===== src/rtl/mips_pkg.sv =====
// Shared types and constants for the MIPS fetch stage.
// Fetch FSM states, next-PC select encoding, PC width, default reset PC.
package mips_pkg;

    localparam int PC_WIDTH = 32;
    localparam logic [31:0] RESET_PC_DEFAULT = 32'h0000_0000;

    typedef enum logic [1:0] {
        FETCH = 2'd0,
        HOLD  = 2'd1,
        HALT  = 2'd2
    } fetch_state_e;

    typedef enum logic [1:0] {
        SEQ    = 2'd0,
        BRANCH = 2'd1,
        JUMP   = 2'd2
    } npc_sel_e;

    function automatic logic [31:0] pc_inc(input logic [31:0] pc);
        return pc + 32'd4;
    endfunction

endpackage


===== src/rtl/pc_next_mux.sv =====
// Priority next-PC select (jump > branch > sequential) with jump-target formation.
// With PC_ALIGN_CHECK_EN undefined the low two target bits are forced to zero.
import mips_pkg::*;

module pc_next_mux (
    input  logic [31:0] pc_seq,
    input  logic [3:0]  pc_region,
    input  logic [31:0] pcbranch,
    input  logic        jump,
    input  logic        pcsrc,
    input  logic [25:0] instr_index,
    output npc_sel_e    sel,
    output logic [31:0] target
);

    logic [31:0] raw_s;

    // Pick the redirect source; jump outranks a taken branch.
    always_comb begin
        sel   = SEQ;
        raw_s = pc_seq;
        if (jump) begin
            sel   = JUMP;
            raw_s = {pc_region, instr_index, 2'b00};
        end else if (pcsrc) begin
            sel   = BRANCH;
            raw_s = pcbranch;
        end else begin
            sel   = SEQ;
            raw_s = pc_seq;
        end
    end

`ifdef PC_ALIGN_CHECK_EN
    assign target = raw_s;
`else
    assign target = raw_s & 32'hFFFF_FFFC;
`endif

endmodule


===== src/rtl/pc_fetch.sv =====
// PC register and instruction fetch with valid/ack memory handshake, skid buffer and redirect kill.
// Optional PC_ALIGN_CHECK_EN: misaligned redirect targets halt fetch and set sticky misaligned.
import mips_pkg::*;

module pc_fetch #(
    parameter logic [31:0] RESET_PC = RESET_PC_DEFAULT
) (
    input  logic        clk,
    input  logic        reset,
    input  logic [31:0] pcbranch,
    input  logic        pcsrc,
    input  logic        jump,
    input  logic [25:0] instr_index,
    input  logic        stall,
    output logic        imem_req,
    output logic [31:0] imem_addr,
    input  logic        imem_ack,
    input  logic [31:0] imem_rdata,
    output logic [31:0] instr,
    output logic [31:0] pcplus4,
    output logic        instr_valid,
    output logic        misaligned
);

    fetch_state_e state_r;
    logic [31:0]  pc_r, addr_r, instr_r, pcplus4_r, skid_instr_r, skid_pcplus4_r;
    logic         req_r, instr_valid_r, kill_r, misaligned_r;

    npc_sel_e     sel_s;
    logic [31:0]  target_s, pc_seq_s;
    logic         consume_s, redirect_s, halt_s, acked_s, outstanding_s;

    assign pc_seq_s = pc_inc(pc_r);

    pc_next_mux u_pc_next_mux (
        .pc_seq      (pc_seq_s),
        .pc_region   (pcplus4_r[31:28]),
        .pcbranch    (pcbranch),
        .jump        (jump),
        .pcsrc       (pcsrc),
        .instr_index (instr_index),
        .sel         (sel_s),
        .target      (target_s)
    );

    // Handshake and redirect qualifiers; redirects only count when decode takes instr.
    always_comb begin
        consume_s     = instr_valid_r && !stall;
        redirect_s    = consume_s && (sel_s != SEQ);
        acked_s       = req_r && imem_ack;
        outstanding_s = req_r && !imem_ack;
`ifdef PC_ALIGN_CHECK_EN
        halt_s        = redirect_s && (target_s[1:0] != 2'b00);
`else
        halt_s        = 1'b0;
`endif
    end

    // Fetch FSM with all datapath registers.
    always_ff @(posedge clk) begin
        if (reset) begin
            state_r        <= FETCH;
            pc_r           <= RESET_PC;
            addr_r         <= RESET_PC;
            req_r          <= 1'b0;
            instr_r        <= 32'h0000_0000;
            pcplus4_r      <= 32'h0000_0000;
            skid_instr_r   <= 32'h0000_0000;
            skid_pcplus4_r <= 32'h0000_0000;
            instr_valid_r  <= 1'b0;
            kill_r         <= 1'b0;
            misaligned_r   <= 1'b0;
        end else begin
            case (state_r)
                FETCH: begin
                    req_r <= 1'b1;
                    if (halt_s) begin
                        state_r       <= HALT;
                        req_r         <= 1'b0;
                        instr_valid_r <= 1'b0;
                        kill_r        <= 1'b0;
                        misaligned_r  <= 1'b1;
                    end else if (redirect_s) begin
                        pc_r          <= target_s;
                        instr_valid_r <= 1'b0;
                        // An un-acked request keeps its address; its ack is dropped later.
                        if (outstanding_s) begin
                            kill_r <= 1'b1;
                        end else begin
                            kill_r <= 1'b0;
                            addr_r <= target_s;
                        end
                    end else if (acked_s && kill_r) begin
                        kill_r <= 1'b0;
                        addr_r <= pc_r;
                        if (consume_s) begin
                            instr_valid_r <= 1'b0;
                        end else begin
                            instr_valid_r <= instr_valid_r;
                        end
                    end else if (acked_s) begin
                        pc_r   <= pc_seq_s;
                        addr_r <= pc_seq_s;
                        if (instr_valid_r && stall) begin
                            skid_instr_r   <= imem_rdata;
                            skid_pcplus4_r <= pc_seq_s;
                            state_r        <= HOLD;
                            req_r          <= 1'b0;
                        end else begin
                            instr_r       <= imem_rdata;
                            pcplus4_r     <= pc_seq_s;
                            instr_valid_r <= 1'b1;
                        end
                    end else begin
                        if (consume_s) begin
                            instr_valid_r <= 1'b0;
                        end else begin
                            instr_valid_r <= instr_valid_r;
                        end
                    end
                end
                HOLD: begin
                    if (!stall) begin
                        state_r <= FETCH;
                        req_r   <= 1'b1;
                        if (halt_s) begin
                            state_r       <= HALT;
                            req_r         <= 1'b0;
                            instr_valid_r <= 1'b0;
                            misaligned_r  <= 1'b1;
                        end else if (redirect_s) begin
                            pc_r          <= target_s;
                            addr_r        <= target_s;
                            instr_valid_r <= 1'b0;
                        end else begin
                            instr_r       <= skid_instr_r;
                            pcplus4_r     <= skid_pcplus4_r;
                            instr_valid_r <= 1'b1;
                        end
                    end else begin
                        req_r <= 1'b0;
                    end
                end
                HALT: begin
                    req_r         <= 1'b0;
                    instr_valid_r <= 1'b0;
                end
                default: begin
                    state_r       <= FETCH;
                    req_r         <= 1'b0;
                    instr_valid_r <= 1'b0;
                    kill_r        <= 1'b0;
                end
            endcase
        end
    end

    assign imem_req    = req_r;
    assign imem_addr   = addr_r;
    assign instr       = instr_r;
    assign pcplus4     = pcplus4_r;
    assign instr_valid = instr_valid_r;
    assign misaligned  = misaligned_r;

endmodule


===== config.mk =====
export PLATFORM = asap7
export DESIGN_NAME = pc_fetch
export DESIGN_NICKNAME = d
export VERILOG_FILES = /design/src/rtl/mips_pkg.sv /design/src/rtl/pc_next_mux.sv /design/src/rtl/pc_fetch.sv
export SDC_FILE = /design/constraint.sdc
export NUM_CORES = 1
export LEC_CHECK = 0
export BUFFER_PORTS_ARGS = -buffer_cell BUFx2_ASAP7_75t_R
export CORE_ASPECT_RATIO = 1.4
export CORE_MARGIN = 0.5
export CORE_UTILIZATION = 52
export CORNER = BC
export DETAILED_ROUTE_END_ITERATION = 8
export GPL_TIMING_DRIVEN = 0
export PLACE_DENSITY = 0.76
export SYNTH_ARGS = -nofsm -noshare
export SYNTH_HDL_FRONTEND = slang
export SYNTH_SLANG_ARGS = --single-unit

===== constraint.sdc =====
# times in ps, capacitances in fF
create_clock -name clk -period 327 [get_ports clk]
set_input_delay 16.35 -clock clk [delete_from_list [all_inputs] [get_ports clk]]
set_output_delay 16.35 -clock clk [all_outputs]
set_load 2 [all_outputs]

==> results.cfg, run 1 <==
[run_status]
status = complete, no violations

[clock_network]
clock_sinks = 189
insertion_delay_ps = 66
cts_resized = 0
cts_tree = done
clockBufferDepth = 2
cts-root-buf = BUFx4
numCtsBuffers = 17
h-tree-depth = 4
path_clk_slew_ps = 16

[setup_path]
reg2reg_from = pc_r[9]
crit_path_end_kind = flip-flop
ff2ff_path_depth = 9
worst_ep_arrival_time_ps = 334
crit_type = flip-flop to flip-flop
r2r_slack_ps = 51
timing.rr.end = pc_r[16]
cp_max_fo = 10
worst_setup_path_start_kind = flip-flop
cp-endpoint = pc_r[16]
critPathLaunch = pc_r[9]
required_ps = 384

[timing]
worst_slew_pin_slew_ps = 73.40
maxSlewViolCount = 0
fmax_mhz = 3617
min_period_ps = 276.5
rsz0062_at_grt = false
finClkSkew_ps = 4.705
finalHoldViolCount = 0
final.setup.tns_ps = 0
setup_viol = 0
slew_headroom_pct = 77.06
period_share_pct = 84.55

[route]
routed_wl_um = 4417
post_drt_wl_per_cell_um = 2.591
routed-wl-m4_um = 438
vias = 13320
viasPerCell = 7.812
drt-initial-drc-count = 351
drc_errors = 0
drtPass1Iterations = 4
wl_m3_um = 2366
ant_nets = 0
wl_m2_um = 1396

[yosys]
ys.flop_type = DFFHQNx1
synth_top_cell_by_area = DFFHQNx1
yosys_warnings = 1
avgSynthCellArea_um2 = 0.1301
synth.yosys.seq_area_share_pct = 35.80
synth-seq-cells = 189
syn-cell-area_um2 = 154.0
synthTopCellsByArea = DFFHQNx1, OA211x2, NAND2x1
yosysTopAreaCellShare_pct = 35.80
yosys.cell_types.count = 38
synth_async_sr_flop_share_pct = 0
synthCells = 1183

[power_and_ir_drop]
total_leakage_power_nw = 116.5
powerDensity_nw_per_um2 = 12030
ir_drop_v = 0.004959

[global_route]
grt_overflow = 0
grt_pass1_wl_um = 6549
grt_pass1_vias = 12230
grt_max_degree = 17
track_usage_pct = 15.91

[floorplanning]
die_h_um = 21.36
initial_core_util_pct = 52.53
rows = 75
fp.coreArea_um2 = 293.1
die_x_um = 15.54
pin_count = 195
die_area_um2 = 332.0

[place]
gp_congestion = 0.6227
hpwl_um = 3255
port_buffers = 188

[cells_and_area]
fin_util_pct = 64.77
num_antenna_cells = 0
multi_input_area_um2 = 83.92
drive_gt1_share_pct = 49.97
areaGrowthSynthToFinish_pct = 23.30
n_fill_cell = 1558
final_nets = 1639
seq_area_um2 = 55.11

[job]
cap_violations = 0

[worst_hold_path]
min_path_type = input pin to flip-flop
cells by family after synthesis:
| family | count (synthesis) | share of synthesized area, % |
|---|---|---|
| buffers and inverters | 256 | 9.660 |
| AOI/OAI and AO/OA | 443 | 35.93 |
| other | 1 | 0.02841 |
| xor gates and xnor gates | 24 | 2.529 |
| and+or+nand+nor | 270 | 16.05 |
| DFF | 189 | 35.80 |
final cells by class:
cell class                 instances  area share (%)
buffer                           113           4.540
tap                              150           2.304
tie                                3         0.06913
sequential                       189           29.03
multi-input combinational        737           44.21
clock inverter                     7          0.5684
clock buffer                      24           2.957
inverter                         143           3.295
timing repair buffer             339           13.02
cell usage after synthesis (18+ instances only):
cell type	count
XNOR2x2	19
AND2x2	22
OR4x1	27
AO221x1	25
OR3x1	35
OA21x2	60
INVx1	143
NAND2x1	122
AO21x1	56
OAI21x1	33
NOR2x1	18
BUFx2	105
DFFHQNx1	189
OA211x2	165
AOI211x1	54
placed cells by master (no fill, tap or decap), types with 19 or more instances in the layout:
cell and instances:
OR3x1 35, AO221x1 25, AOI211x1 54, AO21x1 56
DFFHQNx1 189, OA21x2 60, OA211x2 165, AND2x2 22
BUFx2 444, NAND2x1 122, INVx1 143, OAI21x1 33
OR4x1 27, XNOR2x2 19
per-stage QoR:
stage	setup WS [ps]	total power, mW	hold WS, ps	instances	area (µm²)
finish	50.52	2.284	2.729	1705	189.8
global route	45.75	2.326	0.6994	1705	189.8
CTS	57.64	2.280	0.007140	1703	189.7
detailed placement	56.46	1.412	33.55	1523	172.1
global placement	58.03	1.410	33.22	1523	172.1
floorplan	81.45	1.293	27.43	1185	154.0
worst min path at each step:
stage / slack, ps / endpoint / startpoint / cells past startpoint
after floorplan: 27 / skid_instr_r[0] / imem_rdata[0] / 1
after global placement: 33 / imem_req / stall / 2
after detailed placement: 34 / imem_req / stall / 2
after CTS: 0.007 / pc_r[6] / instr_index[4] / 5
after global routing: 0.7 / pc_r[2] / instr_index[0] / 5
final: 3 / instr[1] / imem_rdata[1] / 6
sequential cells by signal, summed over array words and instances (netlist names):
name            count
instr              32
skid_instr_r       32
imem_addr          31
pc_r               30
pcplus4            30
skid_pcplus4_r     30
imem_req            1
instr_valid         1
kill_r              1
state_r             1
power by group:
part,switching [mW],internal [mW],leakage [nW]
Clock,0.354,0.508,5.99
Combinational,0.233,0.219,79.6
Sequential,0.0305,0.939,30.9
Total,0.618,1.67,116
timing repair:
action                     4_1_cts  5_1_grt
hold endpoints to repair       110        2
hold buffers                   149        2
setup endpoints to repair        0        0
setup buffers                    0        0
critical path, stage by stage (launching register included):
cell and delay, ps:
DFFHQNx1 55, OR4x1 42, OR3x1 34, BUFx3 27, OA21x2 23, OR3x1 21
AO221x1 20, BUFx2 16, AOI221x1 11, BUFx2 16
routing by layer:
layer  global-route usage, %  vias up  part of all wire [%]
M4                     3.209      212                   9.9
M3                     36.25     1059                    54
M7                         0        -                     0
M5                     5.419        2                   4.9
M2                     31.73     7118                    32
M6                         0        0                     0
M1                         -     4928                     -
Note: power is estimated with default switching activity, not from simulation.
==> run 2, diff against run 1 <==
- ABC_AREA: not set -> 1
- PLACE_DENSITY: 0.76 -> 0.75
- clock period: 327 -> 264 ps (I/O delays scaled with it)
==> run 2 against run 1 <==
Compared with the run above:
- routed wire length down 8.4%
- largest cell class unchanged
- final area is 7.0% higher
- count of clock-buffer cells in the layout fell by 3
- via count decreased by 0.71%
- largest power group unchanged
- hold slack lost 0.29 ps
- clock skew fell by 0.16 ps
- cell count rose by 14%
- die area up 3.5%
- critical path type unchanged
- first-iteration DRC count decreased by 69%
- global-route usage fell by 1.5 points
==> results.cfg, run 2 <==
[run_status]
status = complete, no violations

[power_and_ir_drop]
powerDensity_nw_per_um2 = 14560
ir_drop_v = 0.005447
total_leakage_power_nw = 123.0
seq_power_share_pct = 41.7
intPower_mw = 2.072
p_clk_share_pct = 33.8
comb_power_share_pct = 24.4
switchingPower_mw = 0.8840
swShare_pct = 29.90

[setup_path]
crit_chain = BUFx6f -> NOR2x2 -> NAND2x1 -> NOR2x2 -> NAND2x1 -> NOR2x1 -> INVx1 -> AOI21x1 -> OAI21x1 -> BUFx2 -> NAND2x1 -> BUFx2 -> AOI21x1 -> BUFx2
crit_type = flip-flop to flip-flop
worst_setup_path_start_kind = flip-flop
critical-path-slowest-cell = DFFHQNx1
cp_max_fo = 8
crit_buf_inv = 5
required_ps = 321
ff2ff_path_depth = 14
crit_path_end_kind = flip-flop
critical_path.top_delay_family = simple AND/OR/NAND/NOR gates
r2r_slack_ps = 4
crit_path_max_incr_delay_ps = 39
worst_ep_arrival_time_ps = 316
timing.rr.end = pc_r[26]
reg2reg_from = pc_r[2]

[floorplanning]
rows = 76
initial_core_util_pct = 52.77
die_h_um = 21.73
pin_count = 195
fp.coreArea_um2 = 302.5
die_x_um = 15.81
die_area_um2 = 343.5

[cells_and_area]
final_nets = 1875
areaGrowthSynthToFinish_pct = 27.17
final_common_cell = BUFx2
final_cell_mix = BUFx2, DFFHQNx1, NAND2x1
n_fill_cell = 1707
drive_gt1_share_pct = 46.04
num_antenna_cells = 0

[clock_network]
path_clk_slew_ps = 14
clockBufferDepth = 2
cts-root-buf = BUFx4
cts_tree = done
clock_sinks = 189
h-tree-depth = 4
insertion_delay_ps = 66
numCtsBuffers = 17

[route]
wl_m3_um = 2151
routed_wl_um = 4045
routed-wl-m4_um = 383
drt-initial-drc-count = 110
vias = 13230
drc_errors = 0
viasPerCell = 6.803
post_drt_wl_per_cell_um = 2.081
wl_m2_um = 1395
ant_nets = 0
drtPass1Iterations = 4

[yosys]
synth-compound-area-share_pct = 37.91
synth.yosys.seq_area_share_pct = 34.52
ys.flop_type = DFFHQNx1
synthCells = 1317
avgSynthCellArea_um2 = 0.1212
synth_simple_gate_area_share_pct = 16.28
synthAdderAreaFrac_pct = 0
synth_top_cell_by_area = DFFHQNx1
synth-seq-cells = 189
yosys_warnings = 1
synth.most_common_cell = DFFHQNx1
synthTopCellsByArea = DFFHQNx1, AOI21x1, OA21x2
yosys.cell_types.count = 31
yosysTopAreaCellShare_pct = 34.52
ys_top_cells_by_count = DFFHQNx1, NAND2x1, AOI21x1
syn-cell-area_um2 = 159.6
synth_xor_area_share_pct = 2.009
synth_comb_area_leader = compound AO/OA/AOI/OAI gates
synth_async_sr_flop_share_pct = 0

[timing]
final.setup.tns_ps = 0
fmax_mhz = 3852
period_share_pct = 98.35
slew_headroom_pct = 79.09
timing.hold.ws_ps = 2.437
maxSlewViolCount = 0
finClkSkew_ps = 4.547
rsz0062_at_grt = false
setup_viol = 0
min_period_ps = 259.6
worst_slew_pin_slew_ps = 66.90
finalHoldViolCount = 0

[worst_hold_path]
min_to = imem_addr[24]
whs_path_depth = 7
min_path_type = input pin to flip-flop
holdCritStartpoint = pcbranch[24]

[global_route]
grt_pass1_wl_um = 6276
grt_overflow = 0
track_usage_pct = 14.43
grt_pass1_vias = 12670
grt_max_degree = 18

[place]
hpwl_um = 3083
gp_congestion = 0.5988
port_buffers = 186

[job]
cap_violations = 0
[run 2: through the flow]
stage	std cells	setup WS, ps	util (%)	power, mW	cell area [µm²]
after floorplan	1319	37.94	-	1.754	159.7
after global placement	1657	19.78	58.75	1.903	177.7
after detailed placement	1657	18.25	58.75	1.907	177.7
after CTS	1941	2.749	66.96	2.955	202.6
after global routing	1944	0.6677	67.11	3.023	203.0
final	1944	4.368	67.11	2.957	203.0
[run 2: cell type report]
class | instances | area [µm²] | share of cell area [%]
buffer | 107 | 8.398 | 4.137
clock buffer | 21 | 4.753 | 2.341
clock inverter | 11 | 1.720 | 0.8475
inverter | 144 | 6.371 | 3.138
multi-input combinational | 876 | 89.84 | 44.25
sequential | 189 | 55.11 | 27.15
tap | 152 | 4.432 | 2.183
tie | 3 | 0.1312 | 0.06464
timing repair buffer | 441 | 32.25 | 15.89
[run 2: cells by family (layout without fill, tap and decap cells)]
family	count (synthesis)	after routing
DFF	189	189
AOI/OAI and AO/OA	565	565
xor gates and xnor gates	20	20
buffers and inverters	251	724
and+or+nand+nor	291	291
other	1	3
[run 2: layer usage]
metal	vias to the layer above	track usage, %	part of all wire [%]
M7	-	0	0
M6	0	0	0
M5	0	3.617	2.8
M4	133	2.388	9.5
M3	849	32.13	53
M2	6974	31.36	34
M1	5269	-	-
[run 2: worst min-delay path, delay by kind of cell]
kind / cells / cell delay [ps]
compound gates: 3 / 22
buf+inv: 3 / 38
simple gates: 1 / 6
[run 2: what timing repair did]
item,4_1_cts,5_1_grt
resized for setup,0,3
hold endpoints to repair,128,0
setup buffers,0,3
setup endpoints to repair,0,18
hold buffers,252,0
[run 2: worst max path at each step]
stage | from | cells past startpoint | end | slack (ps)
2_1_floorplan | pc_r[2] | 10 | pc_r[15] | 38
3_3_place_gp | pc_r[2] | 10 | pc_r[15] | 20
3_5_place_dp | pc_r[2] | 10 | pc_r[15] | 18
4_1_cts | pc_r[2] | 14 | pc_r[26] | 3
5_1_grt | pc_r[2] | 14 | pc_r[26] | 0.7
6_report | pc_r[2] | 14 | pc_r[26] | 4
[run 2: power by group through the flow]
stage | registers (mW) | logic, mW | clock network [mW]
after floorplan | 1.26 | 0.492 | 0
after global placement | 1.27 | 0.634 | 0
after detailed placement | 1.27 | 0.637 | 0
after CTS | 1.23 | 0.716 | 1.00
after global routing | 1.24 | 0.751 | 1.03
final | 1.23 | 0.721 | 1.00
==> run 3, diff against run 2 <==
- CORE_ASPECT_RATIO: 1.4 -> 1.25
- CTS_BUF_LIST: not set -> BUFx4_ASAP7_75t_R BUFx8_ASAP7_75t_R
- MAX_ROUTING_LAYER: not set -> M5
==> run 3 against run 2 <==
Compared with the run above:
- sequential power is essentially flat
- die area is essentially flat
- clock skew grew 0.84 ps
- cell count shrank 2.5%
- combinational power shrank 2%
- largest power group unchanged
- register-to-register slack gained 3 ps
- global-route usage grew 3.7 points
- fmax grew 1.2%
- via count shrank 0.71%
- setup slack gained 3.0 ps
- routed wire length shrank 2.9%
==> results.cfg, run 3 (same netlist as run 2, synthesis figures left out) <==
[timing]
period_share_pct = 97.21
fmax_mhz = 3897
maxSlewViolCount = 0
worst_slew_pin_slew_ps = 68.82
final.setup.tns_ps = 0
setup_viol = 0
finalHoldViolCount = 0
finClkSkew_ps = 5.382
rsz0062_at_grt = false
worst_slack_ps = 7.360
slew_headroom_pct = 78.49
min_period_ps = 256.6

[global_route]
track_usage_pct = 18.10
grt_overflow = 0
grt_pass1_wl_um = 6162
grt_max_degree = 17
grt_pass1_vias = 12470

[route]
routed_wl_um = 3928
post_drt_wl_per_cell_um = 2.072
ant_nets = 0
drtPass1Iterations = 4
vias = 13130
viasPerCell = 6.926
drc_errors = 0
drt-initial-drc-count = 128

[place]
port_buffers = 186
dp_slack_ps = 17.98
gp_congestion = 0.6793
dp_cells = 1649
dpl_cell_area_um2 = 177.5
hpwl_um = 3003

[power_and_ir_drop]
total_leakage_power_nw = 118.9
seq_power_share_pct = 45.6
ir_drop_v = 0.005854
powerDensity_nw_per_um2 = 13690
switchingPower_mw = 0.8268
intPower_mw = 1.879
p_clk_share_pct = 28.4
comb_power_share_pct = 26.1
swShare_pct = 30.55

[cells_and_area]
num_antenna_cells = 0
final_cell_area_um2 = 197.7
final_common_cell = BUFx2
areaGrowthSynthToFinish_pct = 23.82
final_cell_mix = BUFx2, DFFHQNx1, NAND2x1
final_nets = 1835
fin_cells = 1896
drive_gt1_share_pct = 44.81

[clock_network]
numCtsBuffers = 17
clock_sinks = 189
cts_tree = done
clockBufferDepth = 2
cts-root-buf = BUFx4
path_clk_slew_ps = 20
h-tree-depth = 4
insertion_delay_ps = 63

[floorplanning]
rows = 72
initial_core_util_pct = 52.62
pin_count = 195
fp.coreArea_um2 = 303.4
die_area_um2 = 343.2
die_h_um = 20.59
die_x_um = 16.67

[worst_hold_path]
min_path_type = input pin to flip-flop

[run_status]
status = complete, no violations

[setup_path]
crit_path_end_kind = flip-flop
worst_setup_path_start_kind = flip-flop
cp_max_fo = 10
worst_ep_arrival_time_ps = 314
crit_type = flip-flop to flip-flop
required_ps = 321
r2r_slack_ps = 7

[job]
cap_violations = 0
run 3: cell types whose count changed in the layout (fill, tap and decap cells not counted), moves of 2 or more:
cell and change:
BUFx10 -16, BUFx2 -40, BUFx24 -3, BUFx4 +3, BUFx8 +18, CKINVDCx5p33 -2
run 3: power by group through the flow:
stage	Clock [mW]	Sequential [mW]	Combinational, mW
after floorplan	0	1.26	0.492
after global placement	0	1.27	0.634
after detailed placement	0	1.27	0.638
after CTS	0.767	1.23	0.701
after global routing	0.798	1.24	0.734
final	0.768	1.23	0.706
run 3: final cells by class:
| cell class | instances | area [µm²] |
|---|---|---|
| inverter | 144 | 6.357 |
| timing repair buffer | 401 | 29.26 |
| multi-input combinational | 876 | 89.84 |
| clock inverter | 10 | 0.7873 |
| tie | 3 | 0.1312 |
| clock buffer | 22 | 3.558 |
| buffer | 107 | 8.398 |
| tap | 144 | 4.199 |
| fill | 1671 | 105.7 |
| sequential | 189 | 55.13 |
run 3: worst paths after layout:
| path | end | depth (start not counted) | start |
|---|---|---|---|
| setup / recovery | skid_instr_r[2] | 9 | state_r[0] |
| hold / removal | imem_addr[6] | 7 | pcbranch[6] |
| setup reg to reg | skid_instr_r[2] | 9 | state_r[0] |
| hold reg to reg | instr[16] | 1 | instr[16] |
run 3: metal layers:
metal  routed length, µm  vias up  global-route usage, %
M1                     -     5189                      -
M6                     0        0                      -
M3                  2052      765                  30.26
M2                  1468     7056                  31.76
M4                   324      121                  2.214
M7                     0        -                      -
M5                    82        0                  2.984
run 3: repair_timing:
action,CTS,global route
hold buffers,213,0
gates resized for setup,0,3
endpoints found under the hold margin,123,0
endpoints found under the setup margin,0,8
setup buffers,0,2
run 3: per-stage QoR:
step / power, mW / hold slack, ps / utilization (%)
finish: 2.706 / 1.878 / 65.15
global route: 2.768 / 0.07966 / 65.15
CTS: 2.702 / 0.02906 / 65.05
detailed placement: 1.907 / 35.99 / 58.50
global placement: 1.902 / 35.53 / 58.50
floorplan: 1.754 / 24.28 / -
run 3: critical path, cell delays in order, from the launching register on:
cell	delay [ps]
DFFHQNx1	34
BUFx2	23
INVx1	13
BUFx3	23
NOR2x1	26
INVx1	35
BUFx2	37
NAND2x1	10
OA211x2	27
BUFx2	14
